$ cat src/rtl/sm3_arb_pkg.sv
// Shared types and widths for the SM3 message arbiter: FSM encoding, bus widths
// and the channel-id width helper.
package sm3_arb_pkg;

    localparam int DATA_W   = 64;
    localparam int KEEP_W   = 8;
    localparam int DIGEST_W = 256;

    typedef enum logic [3:0] {
        ST_IDLE   = 4'b0001,
        ST_STREAM = 4'b0010,
        ST_WAIT   = 4'b0100,
        ST_DONE   = 4'b1000
    } state_e;

    // Never narrower than one bit, so a 2-channel build still has an id.
    function automatic int CH_ID_W(input int n_ch);
        return (n_ch > 2) ? $clog2(n_ch) : 1;
    endfunction

endpackage

$ cat src/rtl/rr_arbiter.sv
// Combinational round-robin pick: first requesting channel strictly after
// last_gnt_i, wrapping modulo N_CH.
module rr_arbiter #(
    parameter int N_CH = 4,
    parameter int CH_W = 2
) (
    input  logic [N_CH-1:0] req_i,
    input  logic [CH_W-1:0] last_gnt_i,
    output logic [CH_W-1:0] gnt_id_o,
    output logic            any_req_o
);

    logic [CH_W-1:0] cand;

    // Walk from farthest to nearest so the nearest requester wins the last write.
    always_comb begin
        gnt_id_o = '0;
        cand     = '0;
        for (int k = N_CH; k >= 1; k--) begin
            cand = CH_W'((int'(last_gnt_i) + k) % N_CH);
            if (req_i[cand]) begin
                gnt_id_o = cand;
            end
        end
        any_req_o = |req_i;
    end

endmodule

$ cat src/rtl/sm3_msg_arbiter.sv
// Message-level round-robin scheduler sharing one SM3 core among N_CH streams;
// returns each digest tagged with the channel that produced its message.
module sm3_msg_arbiter
    import sm3_arb_pkg::*;
#(
    parameter int N_CH        = 4,
    parameter int TIMEOUT_CYC = 4096
) (
    input  logic                        clk,
    input  logic                        rst_n,
    input  logic [N_CH*DATA_W-1:0]      ch_data_i,
    input  logic [N_CH*KEEP_W-1:0]      ch_keep_i,
    input  logic [N_CH-1:0]             ch_valid_i,
    input  logic [N_CH-1:0]             ch_last_i,
    output logic [N_CH-1:0]             ch_ready_o,
    output logic [DATA_W-1:0]           core_data_o,
    output logic [KEEP_W-1:0]           core_keep_o,
    output logic                        core_valid_o,
    output logic                        core_last_o,
    input  logic                        core_ready_i,
    input  logic                        core_dout_valid_i,
    input  logic [DIGEST_W-1:0]         core_dout_i,
    output logic [DIGEST_W-1:0]         digest_o,
    output logic [CH_ID_W(N_CH)-1:0]    digest_ch_o,
    output logic                        digest_valid_o,
    input  logic                        digest_ready_i,
    output logic                        busy_o,
    output logic                        err_timeout_o,
    output logic                        err_spurious_o
);

    localparam int              CH_W     = CH_ID_W(N_CH);
    localparam int              CNT_W    = $clog2(TIMEOUT_CYC) + 1;
    localparam logic [CNT_W-1:0] CNT_LAST = CNT_W'(TIMEOUT_CYC - 1);
    localparam logic [CH_W-1:0]  GNT_RST  = CH_W'(N_CH - 1);

    logic [DATA_W-1:0] ch_data [N_CH];
    logic [KEEP_W-1:0] ch_keep [N_CH];

    generate
        for (genvar gi = 0; gi < N_CH; gi++) begin : g_unpack
            assign ch_data[gi] = ch_data_i[gi*DATA_W +: DATA_W];
            assign ch_keep[gi] = ch_keep_i[gi*KEEP_W +: KEEP_W];
        end
    endgenerate

    state_e              state_q, state_d;
    logic [CH_W-1:0]     gnt_q, gnt_d;
    logic [CH_W-1:0]     last_gnt_q, last_gnt_d;
    logic [CH_W-1:0]     digest_ch_q, digest_ch_d;
    logic [DIGEST_W-1:0] digest_q, digest_d;
    logic [CNT_W-1:0]    wd_cnt_q, wd_cnt_d;
    logic                err_timeout_q, err_timeout_d;
    logic                err_spurious_q, err_spurious_d;
    logic [CH_W-1:0]     pick_id;
    logic                any_req;
    logic                xfer;

    rr_arbiter #(
        .N_CH (N_CH),
        .CH_W (CH_W)
    ) u_rr (
        .req_i      (ch_valid_i),
        .last_gnt_i (last_gnt_q),
        .gnt_id_o   (pick_id),
        .any_req_o  (any_req)
    );

    always_ff @(posedge clk or negedge rst_n) begin
        if (!rst_n) begin
            state_q        <= ST_IDLE;
            gnt_q          <= '0;
            last_gnt_q     <= GNT_RST;
            digest_ch_q    <= '0;
            digest_q       <= '0;
            wd_cnt_q       <= '0;
            err_timeout_q  <= 1'b0;
            err_spurious_q <= 1'b0;
        end else begin
            state_q        <= state_d;
            gnt_q          <= gnt_d;
            last_gnt_q     <= last_gnt_d;
            digest_ch_q    <= digest_ch_d;
            digest_q       <= digest_d;
            wd_cnt_q       <= wd_cnt_d;
            err_timeout_q  <= err_timeout_d;
            err_spurious_q <= err_spurious_d;
        end
    end

    always_comb begin
        state_d        = state_q;
        gnt_d          = gnt_q;
        last_gnt_d     = last_gnt_q;
        digest_ch_d    = digest_ch_q;
        digest_d       = digest_q;
        wd_cnt_d       = wd_cnt_q;
        err_timeout_d  = 1'b0;
        err_spurious_d = core_dout_valid_i && (state_q != ST_WAIT);
        case (state_q)
            ST_IDLE: begin
                if (any_req) begin
                    gnt_d   = pick_id;
                    state_d = ST_STREAM;
                end
            end
            ST_STREAM: begin
                if (xfer && ch_last_i[gnt_q]) begin
                    last_gnt_d = gnt_q;
                    wd_cnt_d   = '0;
                    state_d    = ST_WAIT;
                end
            end
            ST_WAIT: begin
                wd_cnt_d = wd_cnt_q + CNT_W'(1);
                if (core_dout_valid_i) begin
                    digest_d    = core_dout_i;
                    digest_ch_d = gnt_q;
                    state_d     = ST_DONE;
                end else if (wd_cnt_q == CNT_LAST) begin
                    // The late digest, if any, is dropped; last_gnt already moved on.
                    err_timeout_d = 1'b1;
                    state_d       = ST_IDLE;
                end
            end
            ST_DONE: begin
                if (digest_ready_i) begin
                    state_d = ST_IDLE;
                end
            end
            default: state_d = ST_IDLE;
        endcase
    end

    always_comb begin
        core_data_o  = '0;
        core_keep_o  = '0;
        core_valid_o = 1'b0;
        core_last_o  = 1'b0;
        ch_ready_o   = '0;
        xfer         = 1'b0;
        if (state_q == ST_STREAM) begin
            core_data_o       = ch_data[gnt_q];
            core_keep_o       = ch_keep[gnt_q];
            core_last_o       = ch_last_i[gnt_q];
            core_valid_o      = ch_valid_i[gnt_q];
            ch_ready_o[gnt_q] = core_ready_i;
            xfer              = ch_valid_i[gnt_q] && core_ready_i;
        end
    end

    assign digest_o       = digest_q;
    assign digest_ch_o    = digest_ch_q;
    assign digest_valid_o = (state_q == ST_DONE);
    assign busy_o         = (state_q != ST_IDLE);
    assign err_timeout_o  = err_timeout_q;
    assign err_spurious_o = err_spurious_q;

endmodule

$ cat config.mk
export PLATFORM = asap7
export DESIGN_NAME = sm3_msg_arbiter
export DESIGN_NICKNAME = d
export VERILOG_FILES = /design/src/rtl/sm3_arb_pkg.sv /design/src/rtl/rr_arbiter.sv /design/src/rtl/sm3_msg_arbiter.sv
export SDC_FILE = /design/constraint.sdc
export NUM_CORES = 1
export LEC_CHECK = 0
export BUFFER_PORTS_ARGS = -buffer_cell BUFx2_ASAP7_75t_R
export CELL_PAD_IN_SITES_DETAIL_PLACEMENT = 1
export CELL_PAD_IN_SITES_GLOBAL_PLACEMENT = 1
export CORE_AREA = 1.2 1.2 29.1 29.3
export CORNER = TC
export DETAILED_ROUTE_END_ITERATION = 10
export DIE_AREA = 0 0 30.3 30.5
export PLACE_DENSITY_LB_ADDON = 0.1
export SYNTH_ARGS = -nofsm -noshare
export SYNTH_HDL_FRONTEND = slang
export SYNTH_HIERARCHICAL = 1
export SYNTH_MINIMUM_KEEP_SIZE = 0
export SYNTH_SLANG_ARGS = --single-unit
$ cat constraint.sdc
# times in ps, capacitances in fF
create_clock -name clk -period 310 [get_ports clk]
set_input_delay 15.5 -clock clk [delete_from_list [all_inputs] [get_ports clk]]
set_output_delay 15.5 -clock clk [all_outputs]
set_load 0.5 [all_outputs]
==> metrics.txt, run 1 <==
DR top layer=M7; Worst Tran Pin Value=between 200 and 250 ps; relative slew slack=between 20 and 30%; area of the multi-input gates=slightly below 100 µm²; setup TNS=-3844 ps; status=complete, but fails checks; Lkg Pwr=around 350 nW; final core occ=49.6%; H-tree levels=1; CTS Buf Count=17; WL/cell=approximately 2.7 µm; clk_skew=~7.6 ps; Remaining Overflow, GRT=0; Yosys top cell by area=DFFASRHQNx1; sequential cell area=about 110 µm²; post-layout net count=about 4300; share of cells above drive strength 1=57.4%; worst r2r path cells=8; IO Count=897; DP Area=307 µm²; total global routing track utilization=13.0%; Hold Path Sink=digest_o[35]$_DFFE_PN0P_; register bit total from synthesis=approximately 280; arrival time worst endpoint=~350 ps; Die X-Extent=between 30 and 40 µm; routed length on M3=approximately 5.2 mm; Flop pwr share=29.9%; CTS tree=built; gpl congestion=between 0.5 and 0.6; Hold Path Origin=core_dout_i[35]; vias per cell=roughly 6.5; yosys warns=33; pre-CTS WS=approximately 12 ps; drt pass-1 iters=4; M4 Routed Length=~1.5 mm; violated checks=negative setup slack; Worst Hold Class=primary input to flop; Syn Area/Cell=between 0.1 and 0.15 µm²; Synth area leaders=DFFASRHQNx1, AO21x1, AND3x1; reg2reg start=gnt_q[0]$_DFFE_PN0P_; Fmax achieved=2750 MHz; pin count of the biggest net entering global routing=84; PortBufs=approximately 900; Die H=30.5 µm; first-pass GRT wire length=between 10 and 15 mm; DRT antenna net count=0; Slew Viols, Final=0; final hold vios=0; commonest cells in the netlist=AO21x1, INVx1, DFFASRHQNx1; max cap viols=0; Initial Util=29.2%; clock root cell=BUFx8; Synth Flop Type=DFFASRHQNx1; sequential area share after synthesis=47.2%; switching share of power=33.9%; Worst-path clk slew=19 ps; top cell type's share of synthesized area=47.2%; Clk Latency, worst-skew pair=roughly 85 ps; Core Box Area=773 µm²; Mapped Area=roughly 230 µm²; Clock power frac=between 10 and 15%; Int Power=about 4.1 mW; period utilization=117%; die area=around 920 µm²; Final Cell Area=between 300 and 400 µm²; drt total wl=10.7 mm; clock net sink count=between 200 and 300; Iter 0 DRT Violations=418; vias in the first global route=24277; ys async rst share=100%; CP Class=flop to output port; final worst slack=-53.2 ps; worst path required time=295 ps; Tot Pwr=slightly above 6 mW; top-count cell post-synth=AO21x1; Worst VDD drop=6.26 mV; Synth Instances=about 1800; vias=around 26000; peak fanout along the critical path=12; R2R Setup Slk=-22 ps; Hold Path Stages=5; filler cell count=around 6000; antenna cells=0; combinational share of power=57.3%; reg-to-reg endpoint=wd_cnt_q[9]$_DFFE_PN0P_; unrepaired setup endpoints after global routing=yes; drc violations=0; Worst setup SP type=flop; crit end category=output port; HPWL after DPL=between 7 and 8 mm; area delta synth->final=69.8%; Max clock buf depth=3; number of core rows=about 100; M2 WL=3.32 mm; post-synth cell types=26; final setup violation count=92; Tmin final=between 300 and 400 ps; Switch Pwr=roughly 2.1 mW; power per cell area=about 16000 nW/µm²
-- worst max-delay path: stages, from the launching register on --
cell,delay [ps]
DFFASRHQNx1,59
BUFx6f,29
BUFx12f,30
INVx13,13
BUFx12f,21
AO21x1,22
OR2x2,22
OA211x2,38
BUFx6f,19
-- final cells by class --
| class | instances | share of cell area, % |
|---|---|---|
| clock inverters | 1 | 0.0228 |
| inverters | 298 | 3.46 |
| well taps | 258 | 1.96 |
| tie cells | 281 | 3.21 |
| flip-flops and latches | 281 | 27.8 |
| multi-input cells | 1050 | 25.4 |
| clock buffers | 26 | 1.62 |
| repair buffers | 1780 | 36.5 |
| repair inverters | 3 | 0.0989 |
-- worst max-delay path by stage --
stage | from | to | slack (ps)
2_1_floorplan | wd_cnt_q[0]$_DFFE_PN0P_ | wd_cnt_q[10]$_DFFE_PN0P_ | 28
3_3_place_gp | gnt_q[0]$_DFFE_PN0P_ | core_data_o[51] | 12
3_5_place_dp | gnt_q[0]$_DFFE_PN0P_ | core_data_o[51] | 12
4_1_cts | gnt_q[0]$_DFFE_PN0P_ | core_data_o[4] | -56
5_1_grt | gnt_q[0]$_DFFE_PN0P_ | core_data_o[50] | -66
6_report | gnt_q[0]$_DFFE_PN0P_ | core_data_o[28] | -53
-- power by group through the flow --
stage          clock [mW]  sequential, mW  combinational (mW)
5_1_grt             0.830            1.86                3.69
3_3_place_gp            0            1.85                2.92
3_5_place_dp            0            1.86                2.94
4_1_cts             0.801            1.83                3.41
6_report            0.790            1.84                3.52
2_1_floorplan           0            1.84                1.76
-- layout by cell type, fill, tap and decap left out, types with 75 or more instances in the layout --
cell	n
BUFx2	1599
OA211x2	79
AND2x2	120
DFFASRHQNx1	281
AO21x1	415
INVx1	295
OR2x2	75
AND3x1	268
TIEHIx1	281
BUFx3	108
-- what timing repair did --
item                                    4_1_cts  5_1_grt
endpoints found under the setup margin       78      204
resized for setup                           181       33
setup buffers                                16        7
gates cloned                                 18        7
hold buffers                                638      139
endpoints found under the hold margin       451       54
pin swaps                                    40       22
-- cell families (layout without fill, tap and decap cells) --
| kind of cell | Yosys count | count (layout) | synth area share (%) |
|---|---|---|---|
| flops | 281 | 281 | 47.2 |
| other cells | 1 | 281 | 0.0194 |
| xor+xnor | 1 | 1 | 0.0711 |
| buf+inv | 445 | 2108 | 10.6 |
| compound gates | 515 | 515 | 21.2 |
| simple gates | 534 | 534 | 20.9 |
-- registers in the layout, summed over array words and instances (netlist names) --
name            cells
digest_ch_o         2
err_timeout_o       1
last_gnt_q          2
gnt_q               2
err_spurious_o      1
wd_cnt_q           13
state_q             4
digest_o          256
-- through the flow --
step / cells / hold WS [ps]
final: 3978 / 0.688
after floorplan: 2057 / -11.2
after detailed placement: 3126 / 27.2
after CTS: 3825 / -39.8
after global routing: 3978 / -0.113
after global placement: 3126 / 27.0
-- layer usage --
metal	track usage (%)	up-vias
M7	0.0723	-
M6	0	2
M5	5.57	8
M4	7.77	520
M3	26.9	1914
M2	23.7	13885
M1	-	9397
Note: power is estimated with default switching activity, not from simulation.
==> inputs of run 2 (changes only) <==
--- a/config.mk
+++ b/config.mk
@@ -13,6 +13,7 @@
 export DETAILED_ROUTE_END_ITERATION = 10
 export DIE_AREA = 0 0 30.3 30.5
 export PLACE_DENSITY_LB_ADDON = 0.1
+export RECOVER_POWER = 50
 export SYNTH_ARGS = -nofsm -noshare
 export SYNTH_HDL_FRONTEND = slang
 export SYNTH_HIERARCHICAL = 1
==> run 2 against run 1 <==
  * Critical path type unchanged
  * Largest cell class unchanged
  * Maximum frequency is 0.13% higher
  * First-iteration DRC count is 2.2% higher
  * Clock skew hardly changed
  * The run still ends with negative setup slack unresolved
  * Setup slack better by 0.47 ps
==> metrics.txt, run 2 (synthesis gave the netlist of run 1 again) <==
status=complete, but fails checks; violated checks=negative setup slack; Worst VDD drop=about 6.3 mV; share of cells above drive strength 1=57.4%; die area=a little over 900 µm²; Fmax achieved=2760 MHz; Iter 0 DRT Violations=between 400 and 500; GR Layer Usage M3=a little over a quarter; power per cell area=~16000 nW/µm²; CTS Buf Count=17; drt total wl=10.8 mm; Die X-Extent=around 30 µm; Top Usage Layer GRT=M3; leading cell type in the layout, fill and taps excluded=BUFx2; Worst Hold Class=primary input to flop; H-tree levels=1; Tmin final=roughly 360 ps; commonest non-fill, non-tap cells in the layout=BUFx2, AO21x1, INVx1; gpl congestion=0.599; final hold vios=0; Worst-path clk slew=19 ps; slowest stage delay, CP=59 ps; delay-heaviest family, CP=buffers and inverters; CTS tree=built; CP max-delay cell=DFFASRHQNx1; Core Box Area=roughly 770 µm²; IO Count=about 900; Hold Path Stages=5; PortBufs=about 900; Die H=30.5 µm; final setup violation count=slightly above 90; Clk Latency, worst-skew pair=between 80 and 90 ps; worst r2r path cells=8; HPWL after DPL=approximately 7.4 mm; peak fanout along the critical path=12; max cap viols=0; DRT antenna net count=0; Initial Util=around 29%; R2R Setup Slk=-22 ps; vias per cell=6.46; filler cell count=~6000; unrepaired setup endpoints after global routing=yes; post-layout net count=about 4300; drt pass-1 iters=4; arrival time worst endpoint=347 ps; antenna cells=0; number of core rows=around 100; reg2reg start=gnt_q[0]$_DFFE_PN0P_; worst path required time=around 290 ps; clk_skew=around 7.7 ps; CP Class=flop to output port; Lkg Pwr=~350 nW; crit end category=output port; max FFs per register=256; final worst slack=-52.7 ps; Hold Path Sink=digest_o[35]$_DFFE_PN0P_; Max clock buf depth=3; reg-to-reg endpoint=wd_cnt_q[9]$_DFFE_PN0P_; Final Cell Area=383 µm²; Slew Viols, Final=0; clock net sink count=~280; vias=25697; Worst Tran Pin Value=about 270 ps; clock root cell=BUFx8; period utilization=117%; relative slew slack=15.5%; pin count of the biggest net entering global routing=84; area delta synth->final=69.6%; WL/cell=roughly 2.7 µm; Tot Pwr=6.14 mW; drc violations=0; M2 Track Usage GR=around a quarter; DP Area=307 µm²; Remaining Overflow, GRT=0; vias in the first global route=24277; Hold Path Origin=core_dout_i[35]; crit path cell chain=BUFx6f, BUFx12f, INVx13, BUFx12f, AO21x1, OR2x2, OA211x2, BUFx6f; CP bufs+invs=5; total global routing track utilization=a little over an eighth; first-pass GRT wire length=~15 mm; Worst setup SP type=flop; GR Util M4=7.77%
run 2: changes by cell type in the layout (fill, tap and decap cells not counted):
cell	before	now
BUFx2	1599	1608
BUFx3	108	103
BUFx6f	37	34
BUFx8	13	12
run 2: how the worst max path moves through the flow:
stage / start / endpoint / slack, ps / cells after the start
final: gnt_q[0]$_DFFE_PN0P_ / core_data_o[28] / -53 / 8
after global routing: gnt_q[0]$_DFFE_PN0P_ / core_data_o[50] / -66 / 8
after CTS: gnt_q[0]$_DFFE_PN0P_ / core_data_o[4] / -56 / 7
after detailed placement: gnt_q[0]$_DFFE_PN0P_ / core_data_o[51] / 12 / 7
after global placement: gnt_q[0]$_DFFE_PN0P_ / core_data_o[51] / 12 / 7
after floorplan: wd_cnt_q[0]$_DFFE_PN0P_ / wd_cnt_q[10]$_DFFE_PN0P_ / 28 / 5
run 2: layout make-up:
cell class	count	area, µm²	share of cell area [%]
Clock buffer	26	6.21	1.62
Clock inverter	1	0.0875	0.0228
Inverter	298	13.3	3.46
Multi-Input combinational cell	1050	97.2	25.4
Sequential cell	281	107	27.8
Tap cell	258	7.52	1.96
Tie cell	281	12.3	3.21
Timing Repair Buffer	1780	139	36.4
Timing Repair inverter	3	0.379	0.0990
run 2: timing repair:
action,CTS,global route
gates cloned,18,7
endpoints found under the hold margin,451,54
pin swaps,40,22
setup buffers,16,7
hold buffers,638,139
endpoints found under the setup margin,78,204
resized for setup,181,33
run 2: worst min-delay path: cells and delay by family:
family,cells,cell delay [ps]
buf+inv,3,52
simple gates,1,15
compound gates,1,18
run 2: layer usage:
| layer | part of all wire (%) | wire length [µm] | vias up |
|---|---|---|---|
| M6 | 0 | 0 | 2 |
| M7 | 0.056 | 6 | - |
| M2 | 31 | 3300 | 13875 |
| M1 | - | - | 9397 |
| M5 | 7.2 | 773 | 8 |
| M4 | 14 | 1480 | 522 |
| M3 | 48 | 5190 | 1893 |
run 2: power by group:
| group | total (mW) | internal, mW | leakage (nW) | switching [mW] |
|---|---|---|---|---|
| sequential | 1.84 | 1.67 | 41.2 | 0.163 |
| clock | 0.789 | 0.414 | 9.52 | 0.376 |
| combinational | 3.52 | 1.97 | 301 | 1.54 |
run 2: per-stage QoR:
step                      hold slack [ps]  setup WS (ps)  TNS (ps)  utilization [%]  instances
final                               0.265          -52.7     -3788             49.5       3978
after global routing               -0.113          -66.1     -4963             49.5       3978
after CTS                           -39.8          -55.9     -4053             47.9       3825
after detailed placement             27.2           11.9         0             39.7       3126
after global placement               27.0           12.2         0             39.7       3126
after floorplan                     -11.2           28.3         0                -       2057
==> inputs of run 3 (changes only) <==
--- a/config.mk
+++ b/config.mk
@@ -6,6 +6,7 @@
 export NUM_CORES = 1
 export LEC_CHECK = 0
 export BUFFER_PORTS_ARGS = -buffer_cell BUFx2_ASAP7_75t_R
+export CAP_MARGIN = 30
 export CELL_PAD_IN_SITES_DETAIL_PLACEMENT = 1
 export CELL_PAD_IN_SITES_GLOBAL_PLACEMENT = 1
 export CORE_AREA = 1.2 1.2 29.1 29.3
==> constraint.sdc (replaced) <==
# times in ps, capacitances in fF
create_clock -name clk -period 310 [get_ports clk]
set_input_delay 62 -clock clk [delete_from_list [all_inputs] [get_ports clk]]
set_output_delay 62 -clock clk [all_outputs]
set_load 0.5 [all_outputs]
==> run 3 against run 2 <==
  * The run still ends with negative setup slack unresolved
  * Register-to-register slack got worse by 15 ps
  * First-iteration DRC count increased by 43%
  * Power decreased by 7.0%
  * Combinational power decreased by 13%
  * Routed wire length decreased by 11%
  * Sequential power about the same
  * Critical path type unchanged
  * Critical endpoint is now core_data_o[21]
==> metrics.txt, run 3 (synthesis gave the netlist of run 1 again) <==
area of the multi-input gates=95.7 µm²; CTS Buf Count=17; Worst Tran Pin Value=about 280 ps; Core Box Area=approximately 770 µm²; Slew Viols, Final=0; vias=about 22000; area delta synth->final=44.1%; final worst slack=-103 ps; Iter 0 DRT Violations=approximately 610; Clk Latency, worst-skew pair=89 ps; vias in the first global route=between 20000 and 25000; Tot Pwr=5.71 mW; arrival time worst endpoint=roughly 350 ps; die area=924 µm²; max cap viols=0; relative slew slack=roughly 13%; WL/cell=between 2 and 3 µm; antenna cells=0; violated checks=negative setup slack; reg2reg start=gnt_q[0]$_DFFE_PN0P_; peak fanout along the critical path=36; Die H=about 31 µm; IO Count=897; total global routing track utilization=about an eighth; pin count of the biggest net entering global routing=just over 80; Hold Slack=around 2.2 ps; Worst Hold Class=primary input to flop; power per cell area=~18000 nW/µm²; CP Class=flop to output port; clock net sink count=about 280; combinational share of power=53.7%; Initial Util=29.2%; commonest non-fill, non-tap cells in the layout=BUFx2, AO21x1, INVx1; Worst VDD drop=around 6.6 mV; Switch Pwr=1.94 mW; drc violations=0; final hold vios=0; final std cells w/o fill=3280; Final Cell Area=around 330 µm²; switching share of power=33.9%; crit end category=output port; clk_skew=between 7 and 8 ps; Die X-Extent=between 30 and 40 µm; max FFs per register=about 260; Max clock buf depth=3; drt pass-1 iters=4; final setup violation count=96; unrepaired setup endpoints after global routing=yes; PortBufs=about 900; CTS tree=built; HPWL after DPL=7.54 mm; DRT antenna net count=0; Flop pwr share=between 30% and 40%; sequential cell area=107 µm²; pre-CTS WS=-11.0 ps; gpl congestion=~0.61; Hold Path Origin=core_dout_i[101]; post-layout net count=around 3600; filler cell count=5382; H-tree levels=1; worst path required time=approximately 250 ps; Int Power=between 3 and 4 mW; setup TNS=-7783 ps; leading cell type in the layout, fill and taps excluded=BUFx2; share of cells above drive strength 1=47.5%; period utilization=133%; Worst-path clk slew=20 ps; drt total wl=about 9.5 mm; clock root cell=BUFx8; first-pass GRT wire length=about 13 mm; Crit. Startpoint=gnt_q[0]$_DFFE_PN0P_; DP Area=308 µm²; Clock power frac=14.2%; status=complete, but fails checks; final core occ=42.0%; Worst setup SP type=flop; vias per cell=roughly 6.6; Tmin final=slightly above 400 ps; number of core rows=103; Inst Count DP=~3100; Lkg Pwr=roughly 270 nW; Fmax achieved=between 2000 and 2500 MHz; Remaining Overflow, GRT=0
run 3: cell types whose count changed in the layout (fill, tap and decap cells not counted), moves of 2 or more:
cell / change
BUFx2: -605
AND2x4: -23
BUFx8: -5
BUFx4: -6
AND2x2: +23
NAND2x2: -3
INVx6: -2
BUFx16f: -2
BUFx10: +5
NAND2x1: +3
BUFx3: -63
BUFx12f: -19
run 3: power by group through the flow:
stage	clock (mW)	combinational, mW	sequential (mW)
floorplan	0	1.76	1.84
global placement	0	2.95	1.86
detailed placement	0	2.97	1.86
CTS	0.829	3.02	1.83
global route	0.859	3.25	1.85
finish	0.814	3.07	1.83
run 3: final timing paths:
path | end | slack, ps | cells past startpoint
worst max-delay path | core_data_o[21] | -103 | 7
worst min-delay path | digest_o[101]$_DFFE_PN0P_ | 2 | 3
worst max register to register | wd_cnt_q[9]$_DFFE_PN0P_ | -37 | 9
worst min register to register | digest_o[29]$_DFFE_PN0P_ | 69 | 2
max in group asynchronous | digest_o[40]$_DFFE_PN0P_ | 51 | 4
min in group asynchronous | digest_o[154]$_DFFE_PN0P_ | 49 | 3
run 3: per-layer routing:
metal  up-vias  GRT usage, %  wire [µm]
M2       11606          21.3       3000
M3        1585          22.0       4230
M4         522          8.21       1390
M7           -        0.0181          0
M5           8          6.88        914
M6           2             0          0
M1        8000             -          -
run 3: area by class of cell:
cell class	count	share of cell area, %
Clock inverter	4	0.139
Inverter	298	4.04
Multi-Input combinational cell	1050	29.4
Tie cell	281	3.78
Timing Repair Buffer	1084	25.6
Sequential cell	281	32.8
Tap cell	258	2.31
Clock buffer	24	1.87
run 3: repair_timing:
item	CTS	global route
pin swaps	2	6
gates resized for setup	7	43
endpoints found under the setup margin	90	203
setup buffers	3	13
hold endpoints to repair	112	39
gates cloned	0	6
hold buffers	65	39
run 3: worst max-delay path, stage by stage, from the launching register on:
cell,delay (ps)
DFFASRHQNx1,66
BUFx6f,29
BUFx10,31
AND2x2,28
AO21x1,21
OR2x2,22
OA211x2,36
BUFx2,21
